<file path="config.mk">
export PLATFORM = asap7
export DESIGN_NAME = mat_seq_ctrl_flat
export DESIGN_NICKNAME = d
export VERILOG_FILES = /design/src/rtl/mat_seq_ctrl_if.sv /design/src/rtl/mat_seq_ctrl.sv /design/src/flat_wrapper.sv
export SDC_FILE = /design/constraint.sdc
export NUM_CORES = 1
export LEC_CHECK = 0
export ABC_CLOCK_PERIOD_IN_PS = 230
export BUFFER_PORTS_ARGS = -buffer_cell BUFx2_ASAP7_75t_R
export CAP_MARGIN = 20
export CORE_ASPECT_RATIO = 1.75
export CORE_MARGIN = 1
export CORE_UTILIZATION = 52
export CORNER = BC
export DETAILED_ROUTE_END_ITERATION = 6
export GPL_TIMING_DRIVEN = 0
export PLACE_DENSITY = 0.89
export SYNTH_ARGS = -nofsm -noshare
export SYNTH_HDL_FRONTEND = slang
export SYNTH_SLANG_ARGS = --single-unit
</file>
<file path="constraint.sdc">
# times in ps, capacitances in fF
create_clock -name CLK -period 230 [get_ports CLK]
set_input_delay 23 -clock CLK [delete_from_list [all_inputs] [get_ports CLK]]
set_output_delay 23 -clock CLK [all_outputs]
set_load 1 [all_outputs]
</file>
<file path="src/rtl/mat_seq_ctrl_if.sv">
// mat_seq_ctrl_if: handshake bundle between the matrix sequencer and its program store,
// datapath and write-back sink.
//   START/INSTR_VALID/INSTRDATA/WB_READY : into the sequencer
//   INSTR_REQ/PC_INS                     : instruction fetch
//   LD_A_EN/LD_B_EN/LD_IDX               : operand row/column load strobes
//   MAC_CLR/MAC_EN/SEQ_K                 : accumulator control
//   WB_EN/WB_IDX                         : result row write-back
//   BUSY/DONE/ERR                        : status
interface mat_seq_ctrl_if #(parameter int N = 16, parameter int PCW = 8);
    localparam int LOGN = $clog2(N);
    logic            START;
    logic            INSTR_REQ;
    logic [PCW-1:0]  PC_INS;
    logic            INSTR_VALID;
    logic [31:0]     INSTRDATA;
    logic            LD_A_EN;
    logic            LD_B_EN;
    logic [LOGN-1:0] LD_IDX;
    logic            MAC_CLR;
    logic            MAC_EN;
    logic [LOGN-1:0] SEQ_K;
    logic            WB_EN;
    logic [LOGN-1:0] WB_IDX;
    logic            WB_READY;
    logic            BUSY;
    logic            DONE;
    logic            ERR;
    modport master (
        input  START, INSTR_VALID, INSTRDATA, WB_READY,
        output INSTR_REQ, PC_INS, LD_A_EN, LD_B_EN, LD_IDX, MAC_CLR, MAC_EN, SEQ_K,
               WB_EN, WB_IDX, BUSY, DONE, ERR
    );
    modport slave (
        output START, INSTR_VALID, INSTRDATA, WB_READY,
        input  INSTR_REQ, PC_INS, LD_A_EN, LD_B_EN, LD_IDX, MAC_CLR, MAC_EN, SEQ_K,
               WB_EN, WB_IDX, BUSY, DONE, ERR
    );
endinterface

</file>
<file path="src/rtl/mat_seq_ctrl.sv">
// mat_seq_ctrl: instruction sequencer for an N x N SIMD matrix-multiply datapath.
//   CLK  : clock, all state changes on rising edge
//   RSTN : asynchronous active-low reset
//   bus  : mat_seq_ctrl_if master (fetch, load/MAC/write-back strobes, status)
module mat_seq_ctrl #(
    parameter int N   = 16,
    parameter int PCW = 8
) (
    input  logic          CLK,
    input  logic          RSTN,
    mat_seq_ctrl_if.master bus
);
    localparam int LOGN = $clog2(N);
    localparam logic [LOGN-1:0] LAST = LOGN'(N - 1);
    localparam logic [2:0] S_IDLE  = 3'd0;
    localparam logic [2:0] S_FETCH = 3'd1;
    localparam logic [2:0] S_EXEC  = 3'd2;
    localparam logic [2:0] S_MAC   = 3'd3;
    localparam logic [2:0] S_WBK   = 3'd4;
    localparam logic [7:0] OP_NOP    = 8'h00;
    localparam logic [7:0] OP_LDB    = 8'h09;
    localparam logic [7:0] OP_LDA    = 8'h0A;
    localparam logic [7:0] OP_MATMUL = 8'h03;
    localparam logic [7:0] OP_WB     = 8'h04;
    localparam logic [7:0] OP_CLR    = 8'h05;
    localparam logic [7:0] OP_HALT   = 8'h80;

    logic [2:0]      state;
    logic [PCW-1:0]  pc;
    logic [7:0]      op;
    logic [LOGN-1:0] idx;
    logic [LOGN-1:0] seq_k;
    logic [LOGN-1:0] wb_idx;
    logic            err;
    logic            known;

    always_comb known = op inside {OP_NOP, OP_LDB, OP_LDA, OP_MATMUL, OP_WB, OP_CLR, OP_HALT};

    always_ff @(posedge CLK or negedge RSTN) begin
        if (!RSTN) begin
            state  <= S_IDLE;
            pc     <= '0;
            op     <= '0;
            idx    <= '0;
            seq_k  <= '0;
            wb_idx <= '0;
            err    <= 1'b0;
        end else begin
            case (state)
                S_IDLE: if (bus.START) begin
                    pc    <= '0;
                    err   <= 1'b0;
                    state <= S_FETCH;
                end
                S_FETCH: if (bus.INSTR_VALID) begin
                    op    <= bus.INSTRDATA[7:0];
                    idx   <= bus.INSTRDATA[8 +: LOGN];
                    pc    <= pc + 1'b1;
                    // a fetch from the last address has nowhere to continue: abort without DONE
                    if (&pc) begin
                        err   <= 1'b1;
                        state <= S_IDLE;
                    end else begin
                        state <= S_EXEC;
                    end
                end
                S_EXEC: begin
                    if (!known) err <= 1'b1;
                    seq_k  <= '0;
                    wb_idx <= '0;
                    state  <= op == OP_HALT   ? S_IDLE :
                              op == OP_MATMUL ? S_MAC  :
                              op == OP_WB     ? S_WBK  : S_FETCH;
                end
                S_MAC: begin
                    seq_k <= seq_k + 1'b1;
                    if (seq_k == LAST) state <= S_FETCH;
                end
                S_WBK: if (bus.WB_READY) begin
                    wb_idx <= wb_idx + 1'b1;
                    if (wb_idx == LAST) state <= S_FETCH;
                end
                default: state <= S_IDLE;
            endcase
        end
    end

    // every output is a function of registered state only
    assign bus.INSTR_REQ = state == S_FETCH;
    assign bus.PC_INS    = pc;
    assign bus.LD_A_EN   = state == S_EXEC && op == OP_LDA;
    assign bus.LD_B_EN   = state == S_EXEC && op == OP_LDB;
    assign bus.LD_IDX    = idx;
    assign bus.MAC_CLR   = state == S_EXEC && op == OP_CLR;
    assign bus.MAC_EN    = state == S_MAC;
    assign bus.SEQ_K     = seq_k;
    assign bus.WB_EN     = state == S_WBK;
    assign bus.WB_IDX    = wb_idx;
    assign bus.BUSY      = state != S_IDLE;
    assign bus.DONE      = state == S_EXEC && op == OP_HALT;
    assign bus.ERR       = err;
endmodule

</file>
<file path="src/flat_wrapper.sv">
// flat-port wrapper written by rule: the top's interface ports become plain ports
module mat_seq_ctrl_flat 
#(
    parameter int N   = 16,
    parameter int PCW = 8
)
  (CLK, RSTN, bus_START, bus_INSTR_VALID, bus_INSTRDATA, bus_WB_READY, bus_INSTR_REQ, bus_PC_INS, bus_LD_A_EN, bus_LD_B_EN, bus_LD_IDX, bus_MAC_CLR, bus_MAC_EN, bus_SEQ_K, bus_WB_EN, bus_WB_IDX, bus_BUSY, bus_DONE, bus_ERR);
  mat_seq_ctrl_if #(.N(N), .PCW(PCW)) bus_i ();
  input  logic CLK;
  input  logic RSTN;
  input wire logic [$bits(bus_i.START)-1:0] bus_START;
  input wire logic [$bits(bus_i.INSTR_VALID)-1:0] bus_INSTR_VALID;
  input wire logic [$bits(bus_i.INSTRDATA)-1:0] bus_INSTRDATA;
  input wire logic [$bits(bus_i.WB_READY)-1:0] bus_WB_READY;
  output wire logic [$bits(bus_i.INSTR_REQ)-1:0] bus_INSTR_REQ;
  output wire logic [$bits(bus_i.PC_INS)-1:0] bus_PC_INS;
  output wire logic [$bits(bus_i.LD_A_EN)-1:0] bus_LD_A_EN;
  output wire logic [$bits(bus_i.LD_B_EN)-1:0] bus_LD_B_EN;
  output wire logic [$bits(bus_i.LD_IDX)-1:0] bus_LD_IDX;
  output wire logic [$bits(bus_i.MAC_CLR)-1:0] bus_MAC_CLR;
  output wire logic [$bits(bus_i.MAC_EN)-1:0] bus_MAC_EN;
  output wire logic [$bits(bus_i.SEQ_K)-1:0] bus_SEQ_K;
  output wire logic [$bits(bus_i.WB_EN)-1:0] bus_WB_EN;
  output wire logic [$bits(bus_i.WB_IDX)-1:0] bus_WB_IDX;
  output wire logic [$bits(bus_i.BUSY)-1:0] bus_BUSY;
  output wire logic [$bits(bus_i.DONE)-1:0] bus_DONE;
  output wire logic [$bits(bus_i.ERR)-1:0] bus_ERR;
  assign bus_i.START = bus_START;
  assign bus_i.INSTR_VALID = bus_INSTR_VALID;
  assign bus_i.INSTRDATA = bus_INSTRDATA;
  assign bus_i.WB_READY = bus_WB_READY;
  assign bus_INSTR_REQ = bus_i.INSTR_REQ;
  assign bus_PC_INS = bus_i.PC_INS;
  assign bus_LD_A_EN = bus_i.LD_A_EN;
  assign bus_LD_B_EN = bus_i.LD_B_EN;
  assign bus_LD_IDX = bus_i.LD_IDX;
  assign bus_MAC_CLR = bus_i.MAC_CLR;
  assign bus_MAC_EN = bus_i.MAC_EN;
  assign bus_SEQ_K = bus_i.SEQ_K;
  assign bus_WB_EN = bus_i.WB_EN;
  assign bus_WB_IDX = bus_i.WB_IDX;
  assign bus_BUSY = bus_i.BUSY;
  assign bus_DONE = bus_i.DONE;
  assign bus_ERR = bus_i.ERR;
  mat_seq_ctrl #(.N(N), .PCW(PCW)) u_core (.CLK(CLK), .RSTN(RSTN), .bus(bus_i));
endmodule
</file>
Yosys cells after proc, flatten, opt, wreduce, memory -nomap -nowiden:

Cells that the tools add are included.

* add/sub/neg operators: 3
* equality and inequality tests: 19
* reductions and logical operators: 18
* multiplexer cells: 21

Operator list (number)
* $mux W3: 8
* $eq A8 B3 Y1 const B: 2
* $eq A8 B4 Y1 const B: 2
* $mux W8: 2
* $pmux W4 S2: 2
* $pmux W8 S2: 1
* $pmux W3 S5: 1
* $reduce_and A5 Y1: 2
* $add A4 B1 Y4 const B: 2
* $add A8 B1 Y8 const B: 1
* $eq A4 B4 Y1 const B: 2
* $eq A8 B2 Y1 const B: 1
* $eq A8 B8 Y1 const B: 1
* $logic_not A8 Y1: 1
* $ne A2 B2 Y1 const B: 4
* $reduce_and A8 Y1: 1
* $reduce_bool A7 Y1: 1
* $eq A3 B2 Y1 const B: 2
* $ne A2 B1 Y1 const B: 3
* $reduce_bool A2 Y1: 3
* $reduce_bool A3 Y1: 2
* $logic_and A1 B1 Y1: 4
* $mux W1: 4
* $mux W4: 1
* other kinds (7): 8

* output and inout port bits: 29
* word-level logic and storage cells: 68
* register bits after elaboration: 32

Depth between registers and ports, before layout:

Gate-level depths: netlist (run 1).

* depth after elaboration: 5
* gate-level depth with buffers: 6

Worst setup path before layout (run 1):

Ideal clock, no wire load.

* path kind: reg-to-reg
* from: register u_core.pc[1], in the netlist u_core.bus.PC_INS[1]
* to: register u_core.state[1]
* slack: 48.0 ps
* buffers on the path: 0
* stages on the path, launching flop included: 6
* clock period less this slack: 182.0 ps
* arrival: 176.7 ps
* cell sequence: DFFASRHQNx1 > OR4x2 > OR4x2 > OR2x2 > AO32x1 > OA22x2

* cells in the longest elaborated chain, start to end: 4

RTL lines
* start, declared: RTL line mat_seq_ctrl.sv:29 `logic [PCW-1:0] pc;`
* start signal, assigned: RTL line mat_seq_ctrl.sv:58 `pc <= pc + 1'b1;`
* $reduce_and A8 Y1: RTL line mat_seq_ctrl.sv:60 `if (&pc) begin`
* $mux W2: RTL line mat_seq_ctrl.sv:60
* $mux W3: RTL line mat_seq_ctrl.sv:55 `S_FETCH: if (bus.INSTR_VALID) begin`
* $pmux W3 S5: RTL line mat_seq_ctrl.sv:49 `case (state)`
* end signal, assigned: RTL line mat_seq_ctrl.sv:71 `state <= op == OP_HALT ? S_IDLE :`
* end, declared: RTL line mat_seq_ctrl.sv:28 `logic [2:0] state;`

No other way between the ends. The select of a mux whose other input is x is not followed.
A chain may end at the register's enable or synchronous reset.

Final worst setup path (run 1):

* from: register u_core.state[0]
* to: output port bus_LD_A_EN

* cells in the longest elaborated chain, start to end: 2

RTL lines
* $eq A3 B2 Y1: RTL line mat_seq_ctrl.sv:91 `assign bus.LD_A_EN = state == S_EXEC && op == OP_LDA;`
* $logic_and A1 B1 Y1: RTL line mat_seq_ctrl.sv:91
* end, declared: RTL line flat_wrapper.sv:17 `output wire logic [$bits(bus_i.LD_A_EN)-1:0] bus_LD_A_EN;`

No other way between the ends.

==> results of run 1 <==
==> cells by family (layout without fill, tap and decap cells) <==
kind of cell / after synthesis / after routing
AO/OA/AOI/OAI: 54 / 54
other: 1 / 32
XOR/XNOR: 4 / 4
flip-flops: 32 / 32
buffers and inverters: 39 / 107
AND/OR/NAND/NOR: 73 / 73
==> worst paths after layout <==
kind,from,end,slack [ps],cells after the start
worst min register to register,u_core.bus.WB_IDX[1],u_core.bus.WB_IDX[1],43,1
worst min-delay path,RSTN,u_core.bus.PC_INS[2],-0.2,1
worst max-delay path,u_core.state[0],bus_LD_A_EN,8,5
min in group CLK,bus_WB_READY,u_core.bus.WB_IDX[2],7,3
max in group asynchronous,RSTN,u_core.op[5],208,1
worst max register to register,u_core.state[1],u_core.bus.LD_IDX[0],33,6
==> metal layers <==
metal	global-route usage, %	vias up
M1	-	858
M2	13.4	1183
M3	17.9	127
M4	2.98	31
M5	3.00	0
M6	0	0
M7	0	-
==> power by group <==
group	switching, uW	internal (uW)
Sequential	82.7	298
Clock	69.6	59.7
Combinational	287	319
==> metrics by stage <==
step           hold WS [ps]  setup WS [ps]
2_1_floorplan          6.10           47.9
3_3_place_gp           37.7           37.8
3_5_place_dp           37.9           36.9
4_1_cts                1.48          0.686
5_1_grt                2.24           2.02
6_report             -0.204           7.69
==> flip-flops by register name (all words and copies together) (netlist names) <==
| name | flops |
|---|---|
| u_core.bus.ERR | 1 |
| u_core.bus.PC_INS | 8 |
| u_core.state | 3 |
| u_core.bus.WB_IDX | 4 |
| u_core.bus.SEQ_K | 4 |
| u_core.op | 8 |
| u_core.bus.LD_IDX | 4 |
==> cells in the mapped netlist, drive strengths merged (5+ instances only) <==
| library cell | number |
|---|---|
| OR4 | 6 |
| OAI21 | 8 |
| AND3 | 12 |
| OA21 | 8 |
| OR3 | 8 |
| AOI21 | 5 |
| BUF | 5 |
| NAND2 | 7 |
| NOR2 | 7 |
| AND4 | 10 |
| AO21 | 24 |
| DFFASRHQN | 32 |
| AND2 | 17 |
| INV | 34 |
==> worst max-delay path, stage by stage (launching register included) <==
cell	delay, ps
DFFASRHQNx1	49
BUFx4f	22
AND3x1	29
AND4x1	27
AND3x1	19
BUFx2	14
==> cell type report <==
type | count | area [um2] | area share [%]
timing repair buffer | 60 | 4.43 | 12.3
sequential | 32 | 12.1 | 33.7
tie | 32 | 1.40 | 3.89
buffer | 5 | 0.569 | 1.58
clock buffer | 8 | 0.685 | 1.91
inverter | 34 | 1.50 | 4.18
multi-input combinational | 131 | 13.2 | 36.7
tap | 70 | 2.04 | 5.67
==> placed cells by master, fill, tap and decap left out <==
cell type,Yosys,final
AND2x2,17,17
AND3x1,12,12
AND4x1,7,7
AND4x2,3,3
AO21x1,24,24
AO221x1,1,1
AO22x1,3,3
AO32x1,1,1
AOI21x1,5,5
BUFx2,1,64
BUFx3,1,5
BUFx4f,1,1
BUFx6f,2,2
BUFx8,0,1
DFFASRHQNx1,32,32
INVx1,33,33
INVx2,1,1
NAND2x1,7,7
NOR2x1,5,5
NOR2x2,2,2
OA211x2,2,2
OA21x2,8,8
OA22x2,1,1
OAI21x1,8,8
OAI22x1,1,1
OR2x2,3,3
OR3x1,7,7
OR3x4,1,1
OR4x1,3,3
OR4x2,3,3
OR5x1,3,3
TIEHIx1,1,32
XNOR2x2,2,2
XOR2x2,2,2
==> repair_timing <==
item	CTS	global route
endpoints found under the hold margin	11	0
setup endpoints to repair	1	3
setup buffers	2	2
pin swaps	0	0
hold buffers	11	0
==> flow_metrics.env, run 1 <==
export IMPL_cts_resized_gates=0
export IMPL_numCtsBuffers=5
export IMPL_gp_congestion=0.512
export IMPL_setup_viol=0
export IMPL_grt_max_degree=33
export IMPL_cts_sinks=32
export IMPL_synth_compound_gate_area_share_pct=20.4
export IMPL_synth_simple_gate_area_share_pct=25.3
export IMPL_start_util_pct=53.3
export IMPL_ys_ff_latch=32
export IMPL_ys_flop_type="DFFASRHQNx1"
export IMPL_final_util_pct=69.8
export IMPL_placed_cells_incl_taps=349
export IMPL_finalCritPeriodShare_pct=96.7
export IMPL_synth_async_sr_flop_share_pct=100
export IMPL_grt_pass1_wl_um=892
export IMPL_grt_pass1_vias=2096
export IMPL_cp_end_kind="output pin"
export IMPL_rows=35
export IMPL_dr_wl_m3_um=306
export IMPL_failed_checks="hold timing"
export IMPL_synth_comb_area_leader="simple AND/OR/NAND/NOR gates"
export IMPL_power_leakage_uw=0.0180
export IMPL_post_dp_hpwl_um=406
export IMPL_design_area_um2=36.0
export IMPL_ir_worst_vdd_mv=12.6
export IMPL_drc_errors=0
export IMPL_grt_ovfl_total=0
export IMPL_top_layer="M5"
export IMPL_vias_per_cell=5.91
export IMPL_finalPower_uw=1120
export IMPL_syn_area_um2=27.5
export IMPL_tightest_slew_ps=104
export IMPL_synth_cell_types=33
export IMPL_io_pins=66
export IMPL_clockRootBuffer="BUFx2"
export IMPL_final_max_slew_viol_count=0
export IMPL_synthTopCellsByArea="DFFASRHQNx1 44%, AO21x1 7.6%, AND2x2 5.4%"
export IMPL_power_density_mw_per_mm2=31000
export IMPL_path_class="reg -> out"
export IMPL_routed_wl_m4_um=52
export IMPL_syn_avg_cell_area_um2=0.135
export IMPL_timing_fmax_mhz=4500
export IMPL_num_nets_final=338
export IMPL_die_w_um=7.49
export IMPL_cts_tree="done"
export IMPL_yosysTopAreaCellShare_pct=44.2
export IMPL_drv_cap=0
export IMPL_skew_ps=3.04
export IMPL_timing_hold_ws_ps=-0.204
export IMPL_status="finished, violations left"
export IMPL_synthAdderAreaFrac_pct=0
export IMPL_dr_total_vias=2199
export IMPL_synthXorXnorAreaFrac_pct=2.34
export IMPL_crit_fanout=10
export IMPL_synth_warnings=1
export IMPL_wl_per_cell_um=1.47
export IMPL_tns_ps=0
export IMPL_final_cells=372
export IMPL_grt_use_total_pct=7.73
export IMPL_cp_required_ps=207
export IMPL_rsz0062_at_grt="false"
export IMPL_cts_buffer_depth=2
export IMPL_start_kind="register"
export IMPL_drt_iter0_markers=40
export IMPL_htree_levels=2
export IMPL_slew_headroom_pct=67.6
export IMPL_crit_arrival_ps=199
export IMPL_io_buffers=45
export IMPL_yosys_area_top_type="DFFASRHQNx1"
export IMPL_drt_pass1_iterations=4
export IMPL_hp_class="in -> async"
export IMPL_clk_pin_slew_ps=22
export IMPL_drive_gt1_share_pct=39.1
export IMPL_drt_antenna_violating_nets=0
export IMPL_clkLatencyLatePin_ps=38
export IMPL_core_um2=51.5
export IMPL_fin_crit_ps=222
export IMPL_n_antenna_cell=0
export IMPL_seq_area_frac_synth_pct=44.2
export IMPL_dpl_instance_area_um2=34.1
export IMPL_wl_m2_um=161
export IMPL_syn_to_final_growth_pct=31.0
export IMPL_synthCells=203
export IMPL_fill_cells=283
export IMPL_die_area_um2=87.0
export IMPL_hold_viol=1
export IMPL_die_y_um=11.6
export IMPL_routed_wl_um=545
Note: power is estimated with default switching activity, not from simulation.
==> run 2: changes to the inputs <==
--- a/config.mk
+++ b/config.mk
@@ -5,16 +5,17 @@
 export SDC_FILE = /design/constraint.sdc
 export NUM_CORES = 1
 export LEC_CHECK = 0
+export ABC_AREA = 1
 export ABC_CLOCK_PERIOD_IN_PS = 230
 export BUFFER_PORTS_ARGS = -buffer_cell BUFx2_ASAP7_75t_R
 export CAP_MARGIN = 20
 export CORE_ASPECT_RATIO = 1.75
 export CORE_MARGIN = 1
-export CORE_UTILIZATION = 52
+export CORE_UTILIZATION = 53
 export CORNER = BC
 export DETAILED_ROUTE_END_ITERATION = 6
 export GPL_TIMING_DRIVEN = 0
-export PLACE_DENSITY = 0.89
+export PLACE_DENSITY = 0.9
 export SYNTH_ARGS = -nofsm -noshare
 export SYNTH_HDL_FRONTEND = slang
 export SYNTH_SLANG_ARGS = --single-unit
==> run 2 against run 1 <==
Against the previous run:
- the flow still finishes with violations (hold timing)
- flip-flop and latch count did not move
- non-clock buffer count fell by 13
- via count fell by 6.1%
- largest cell class unchanged
==> flow_metrics.env, run 2 <==
export IMPL_hold_viol=2
export IMPL_post_cts_repair_setup_buffers=0
export IMPL_placed_cells_incl_taps=364
export IMPL_grt_most_used_layer="M3"
export IMPL_drt_iter0_markers=20
export IMPL_grt_use_total_pct=7.34
export IMPL_synthXorXnorAreaFrac_pct=0.615
export IMPL_path_class="reg -> out"
export IMPL_cts_tree="done"
export IMPL_synthTopCellsByArea="DFFASRHQNx1 43%, NOR2x1 9.2%, NAND2x1 6.5%"
export IMPL_numCtsBuffers=5
export IMPL_fin_crit_ps=222
export IMPL_synthAdderAreaFrac_pct=0
export IMPL_grt_max_degree=33
export IMPL_drt_antenna_violating_nets=0
export IMPL_rows=35
export IMPL_grt_ovfl_total=0
export IMPL_gp_congestion=0.505
export IMPL_synth_compound_gate_area_share_pct=18.6
export IMPL_crit_arrival_ps=199
export IMPL_grt_pass1_wl_um=864
export IMPL_slew_headroom_pct=68.7
export IMPL_ys_flop_type="DFFASRHQNx1"
export IMPL_finalCritPeriodShare_pct=96.4
export IMPL_reg2reg_depth=7
export IMPL_final_cell_mix="58 x BUFx2, 37 x INVx1, 32 x DFFASRHQNx1, 32 x TIEHIx1, 30 x NOR2x1"
export IMPL_die_w_um=7.54
export IMPL_routed_wl_um=496
export IMPL_timing_fmax_mhz=4510
export IMPL_io_pins=66
export IMPL_cp_cell_sequence="INVx1, AND3x1, BUFx3, AND5x1, BUFx2"
export IMPL_wl_per_cell_um=1.32
export IMPL_use_m2_pct=12.6
export IMPL_hold_buffers=3
export IMPL_die_y_um=11.7
export IMPL_seq_area_frac_synth_pct=42.7
export IMPL_start_kind="register"
export IMPL_power_density_mw_per_mm2=29800
export IMPL_synthTopCellsByCount="37 x INVx1, 32 x DFFASRHQNx1, 30 x NOR2x1"
export IMPL_status="finished, violations left"
export IMPL_critPathBufInv=3
export IMPL_final_max_slew_viol_count=0
export IMPL_synth_warnings=1
export IMPL_drc_errors=0
export IMPL_yosys_area_top_type="DFFASRHQNx1"
export IMPL_ys_ff_latch=32
export IMPL_rsz0062_at_grt="false"
export IMPL_yosysMostFrequentCell="INVx1"
export IMPL_clk_pin_slew_ps=22
export IMPL_fill_cells=281
export IMPL_grt_pass1_vias=2125
export IMPL_crit_family="flip-flops"
export IMPL_cts_buffer_depth=2
export IMPL_worst_path_stages=5
export IMPL_syn_avg_cell_area_um2=0.130
export IMPL_failed_checks="hold timing"
export IMPL_synth_async_sr_flop_share_pct=100
export IMPL_clkLatencyLatePin_ps=37
export IMPL_tightest_slew_ps=100
export IMPL_die_area_um2=88.1
export IMPL_syn_area_um2=28.4
export IMPL_vias_per_cell=5.51
export IMPL_drt_pass1_iterations=3
export IMPL_cpPeakStageDelay_ps=63
export IMPL_core_um2=52.1
export IMPL_drive_gt1_share_pct=27.9
export IMPL_htree_levels=2
export IMPL_setup_viol=0
export IMPL_synth_simple_gate_area_share_pct=30.5
export IMPL_final_common_cell="BUFx2"
export IMPL_tns_ps=0
export IMPL_skew_ps=3.65
export IMPL_synth_comb_area_leader="simple AND/OR/NAND/NOR gates"
export IMPL_yosysTopAreaCellShare_pct=42.7
export IMPL_power_leakage_uw=0.0167
export IMPL_final_util_pct=69.2
export IMPL_syn_to_final_growth_pct=26.7
export IMPL_use_m4_pct=2.40
export IMPL_synth_cell_types=26
export IMPL_crit_path_top_delay_cell="DFFASRHQNx1"
export IMPL_cts_sinks=32
export IMPL_start_util_pct=54.6
export IMPL_ir_worst_vdd_mv=10.8
export IMPL_final_cells=375
export IMPL_io_buffers=45
export IMPL_crit_fanout=9
export IMPL_timing_hold_ws_ps=-0.765
export IMPL_synthCells=218
export IMPL_num_nets_final=341
export IMPL_dr_total_vias=2065
export IMPL_cts_resized_gates=0
export IMPL_drv_cap=0
export IMPL_hp_class="in -> async"
export IMPL_n_antenna_cell=0
export IMPL_use_m3_pct=17.3
export IMPL_clockRootBuffer="BUFx2"
export IMPL_cp_end_kind="output pin"
export IMPL_cp_required_ps=207
export IMPL_post_dp_hpwl_um=416
## run 2: kinds of logic after synthesis
kind of cell,Yosys count
buffers and inverters,44
AND/OR/NAND/NOR,90
other,1
AO/OA/AOI/OAI,50
XOR/XNOR,1
flip-flops,32
## run 2: metrics by stage
step	cell area [um2]	setup WS (ps)	total power [uW]
floorplan	29.8	45.9	838
global placement	35.1	36.6	943
detailed placement	35.1	33.4	954
CTS	36.0	8.94	1080
global route	36.0	1.41	1120
finish	36.0	8.29	1070
## run 2: path summary, 6_finish.rpt
kind / from / endpoint / slack, ps
min: RSTN / u_core.op[0] / -0.8
max: u_core.state[1] / bus_LD_A_EN / 8
min in group CLK: bus_INSTRDATA[1] / u_core.op[1] / 6
max in group asynchronous: RSTN / u_core.bus.PC_INS[2] / 207
min reg2reg: u_core.bus.ERR / u_core.bus.ERR / 41
max reg2reg: u_core.state[2] / u_core.state[0] / 29
## run 2: power by group
part           total, uW  switching, uW  internal [uW]  leakage [uW]
Combinational        579            341            238        0.0127
Clock                127           67.8           59.7      0.000457
Sequential           367           82.6            285       0.00349
## run 2: cell type report
cell class                      instances  area (um2)  share of cell area (%)
Tie cell                               32        1.40                    3.89
Tap cell                               70        2.04                    5.67
Inverter                               40        1.82                    5.06
Timing Repair Buffer                   48        3.50                    9.72
Sequential cell                        32        12.1                    33.7
Buffer                                  4       0.306                   0.850
Multi-Input combinational cell        141        14.1                    39.2
Clock buffer                            8       0.685                    1.90
## run 2: routing by layer
metal	wire length (um)	up-vias
M1	-	827
M2	149	1130
M3	285	83
M4	36	25
M5	24	0
M6	0	0
M7	0	-
==> run 3: changes to the inputs <==
--- a/config.mk
+++ b/config.mk
@@ -7,7 +7,7 @@
 export LEC_CHECK = 0
 export ABC_AREA = 1
 export ABC_CLOCK_PERIOD_IN_PS = 230
-export BUFFER_PORTS_ARGS = -buffer_cell BUFx2_ASAP7_75t_R
+export BUFFER_PORTS_ARGS = -buffer_cell BUFx4_ASAP7_75t_R
 export CAP_MARGIN = 20
 export CORE_ASPECT_RATIO = 1.75
 export CORE_MARGIN = 1
==> constraint.sdc (replaced) <==
# times in ps, capacitances in fF
create_clock -name CLK -period 230 [get_ports CLK]
set_input_delay 23 -clock CLK [delete_from_list [all_inputs] [get_ports CLK]]
set_output_delay 23 -clock CLK [all_outputs]
set_load 0.5 [all_outputs]
==> run 3 against run 2 <==
Against the previous run:
- the run now ends clean
- design area is 3.6% higher
- die area stayed put
- worst setup slack better by 2.2 ps
- core utilization is 2.5 points higher
- total power is 3.7% higher
- final cell count is 0.53% lower
- hold slack better by 3.6 ps
- first-iteration DRC count is 130% higher
- critical path type unchanged
- largest cell class unchanged
==> flow_metrics.env, run 3 (same netlist as run 2, synthesis figures left out) <==
export IMPL_status="completed"
export IMPL_startpoint="u_core.state[1]"
export IMPL_core_um2=52.1
export IMPL_num_nets_final=340
export IMPL_grt_use_total_pct=7.41
export IMPL_worst_path_stages=5
export IMPL_tightest_slew_ps=58.1
export IMPL_cts_tree="done"
export IMPL_routed_wl_um=497
export IMPL_fin_crit_ps=220
export IMPL_timing_fmax_mhz=4560
export IMPL_final_cell_mix="45 x BUFx4, 37 x INVx1, 32 x DFFASRHQNx1, 32 x TIEHIx1, 30 x NOR2x1"
export IMPL_n_antenna_cell=0
export IMPL_finalPower_uw=1110
export IMPL_post_dp_hpwl_um=421
export IMPL_crit_family="flip-flops"
export IMPL_slew_headroom_pct=81.9
export IMPL_crit_arrival_ps=197
export IMPL_gp_congestion=0.502
export IMPL_start_kind="register"
export IMPL_drive_gt1_share_pct=27.4
export IMPL_hold_viol=0
export IMPL_ir_worst_vdd_mv=10.1
export IMPL_htree_levels=2
export IMPL_drt_antenna_violating_nets=0
export IMPL_cp_end_kind="output pin"
export IMPL_final_common_cell="BUFx4"
export IMPL_rsz0062_at_grt="false"
export IMPL_vias_per_cell=5.46
export IMPL_grt_most_used_layer="M3"
export IMPL_pwr_share_clk_pct=12.2
export IMPL_use_m3_pct=17.5
export IMPL_hp_class="in -> reg"
export IMPL_tns_ps=0
export IMPL_use_m2_pct=12.9
export IMPL_use_m4_pct=1.80
export IMPL_cts_buffer_depth=2
export IMPL_skew_ps=3.05
export IMPL_r2r_start="u_core.state[2]"
export IMPL_rows=35
export IMPL_die_y_um=11.7
export IMPL_io_buffers=45
export IMPL_io_pins=66
export IMPL_numCtsBuffers=5
export IMPL_regToRegEndpoint="u_core.bus.PC_INS[2]"
export IMPL_finalCritPeriodShare_pct=95.4
export IMPL_cpPeakStageDelay_ps=60
export IMPL_pwr_share_seq_pct=32.8
export IMPL_power_leakage_uw=0.0182
export IMPL_p_switching_uw=482
export IMPL_syn_to_final_growth_pct=31.2
export IMPL_power_density_mw_per_mm2=29900
export IMPL_grt_pass1_vias=2098
export IMPL_clkLatencyLatePin_ps=36
export IMPL_cp_cell_sequence="INVx1, AND3x1, BUFx3, AND5x1, BUFx4"
export IMPL_setup_viol=0
export IMPL_dr_total_vias=2035
export IMPL_start_util_pct=54.6
export IMPL_drc_errors=0
export IMPL_cts_resized_gates=0
export IMPL_pwr_share_comb_pct=55.0
export IMPL_p_sw_share_pct=43.2
export IMPL_drv_cap=0
export IMPL_path_class="reg -> out"
export IMPL_critPathBufInv=3
export IMPL_crit_path_end="bus_LD_A_EN"
export IMPL_die_area_um2=88.1
export IMPL_reg2reg_slack_ps=31
export IMPL_wl_per_cell_um=1.33
export IMPL_crit_fanout=9
export IMPL_final_max_slew_viol_count=0
export IMPL_die_w_um=7.54
export IMPL_drt_iter0_markers=46
export IMPL_cts_sinks=32
export IMPL_p_int_uw=632
export IMPL_grt_ovfl_total=0
export IMPL_cp_required_ps=207
export IMPL_grt_pass1_wl_um=869
export IMPL_clockRootBuffer="BUFx2"
export IMPL_reg2reg_depth=7
export IMPL_crit_path_top_delay_cell="DFFASRHQNx1"
export IMPL_grt_max_degree=33
export IMPL_drt_pass1_iterations=3
export IMPL_clk_pin_slew_ps=21
[run 3: layout make-up]
type,instances,area (um2)
Timing Repair Buffer,47,4.75
Fill cell,267,14.8
Inverter,40,1.82
Tie cell,32,1.40
Sequential cell,32,12.1
Clock buffer,7,0.714
Buffer,4,0.306
Multi-Input combinational cell,141,14.1
Tap cell,70,2.04
[run 3: routing by layer]
metal / routed length [um] / vias to the layer above / share of wire (%)
M4: 32 / 31 / 6.4
M5: 27 / 0 / 5.4
M6: 0 / 0 / 0
M1: - / 825 / -
M2: 151 / 1089 / 30
M7: 0 / - / 0
M3: 286 / 90 / 58
[run 3: timing repair]
item                                   4_1_cts  5_1_grt
setup endpoints to repair                    0        1
hold buffers                                 1        0
setup buffers                                0        1
endpoints found under the hold margin       32        0
[run 3: power groups by stage]
stage / logic, uW / registers (uW) / clock network [uW]
finish: 613 / 365 / 136
global route: 646 / 371 / 141
CTS: 612 / 367 / 136
detailed placement: 609 / 373 / 0
global placement: 601 / 371 / 0
floorplan: 464 / 364 / 0
[run 3: how the worst min path moves through the flow]
stage | startpoint | to | cells after the start
finish | bus_INSTRDATA[4] | u_core.op[4] | 2
global route | bus_INSTRDATA[4] | u_core.op[4] | 2
floorplan | RSTN | u_core.bus.ERR | 0
detailed placement | RSTN | u_core.op[1] | 1
CTS | bus_INSTRDATA[4] | u_core.op[4] | 2
global placement | RSTN | u_core.op[0] | 1
[run 3: metrics by stage]
stage	utilization (%)	hold slack (ps)	instance area (um2)	cells	worst slack, ps
floorplan	-	6.10	29.8	249	45.9
global placement	70.0	34.7	36.4	364	36.8
detailed placement	70.0	35.0	36.4	364	35.6
CTS	71.5	2.45	37.2	372	6.06
global route	71.7	1.49	37.3	373	3.82
finish	71.7	2.86	37.3	373	10.5
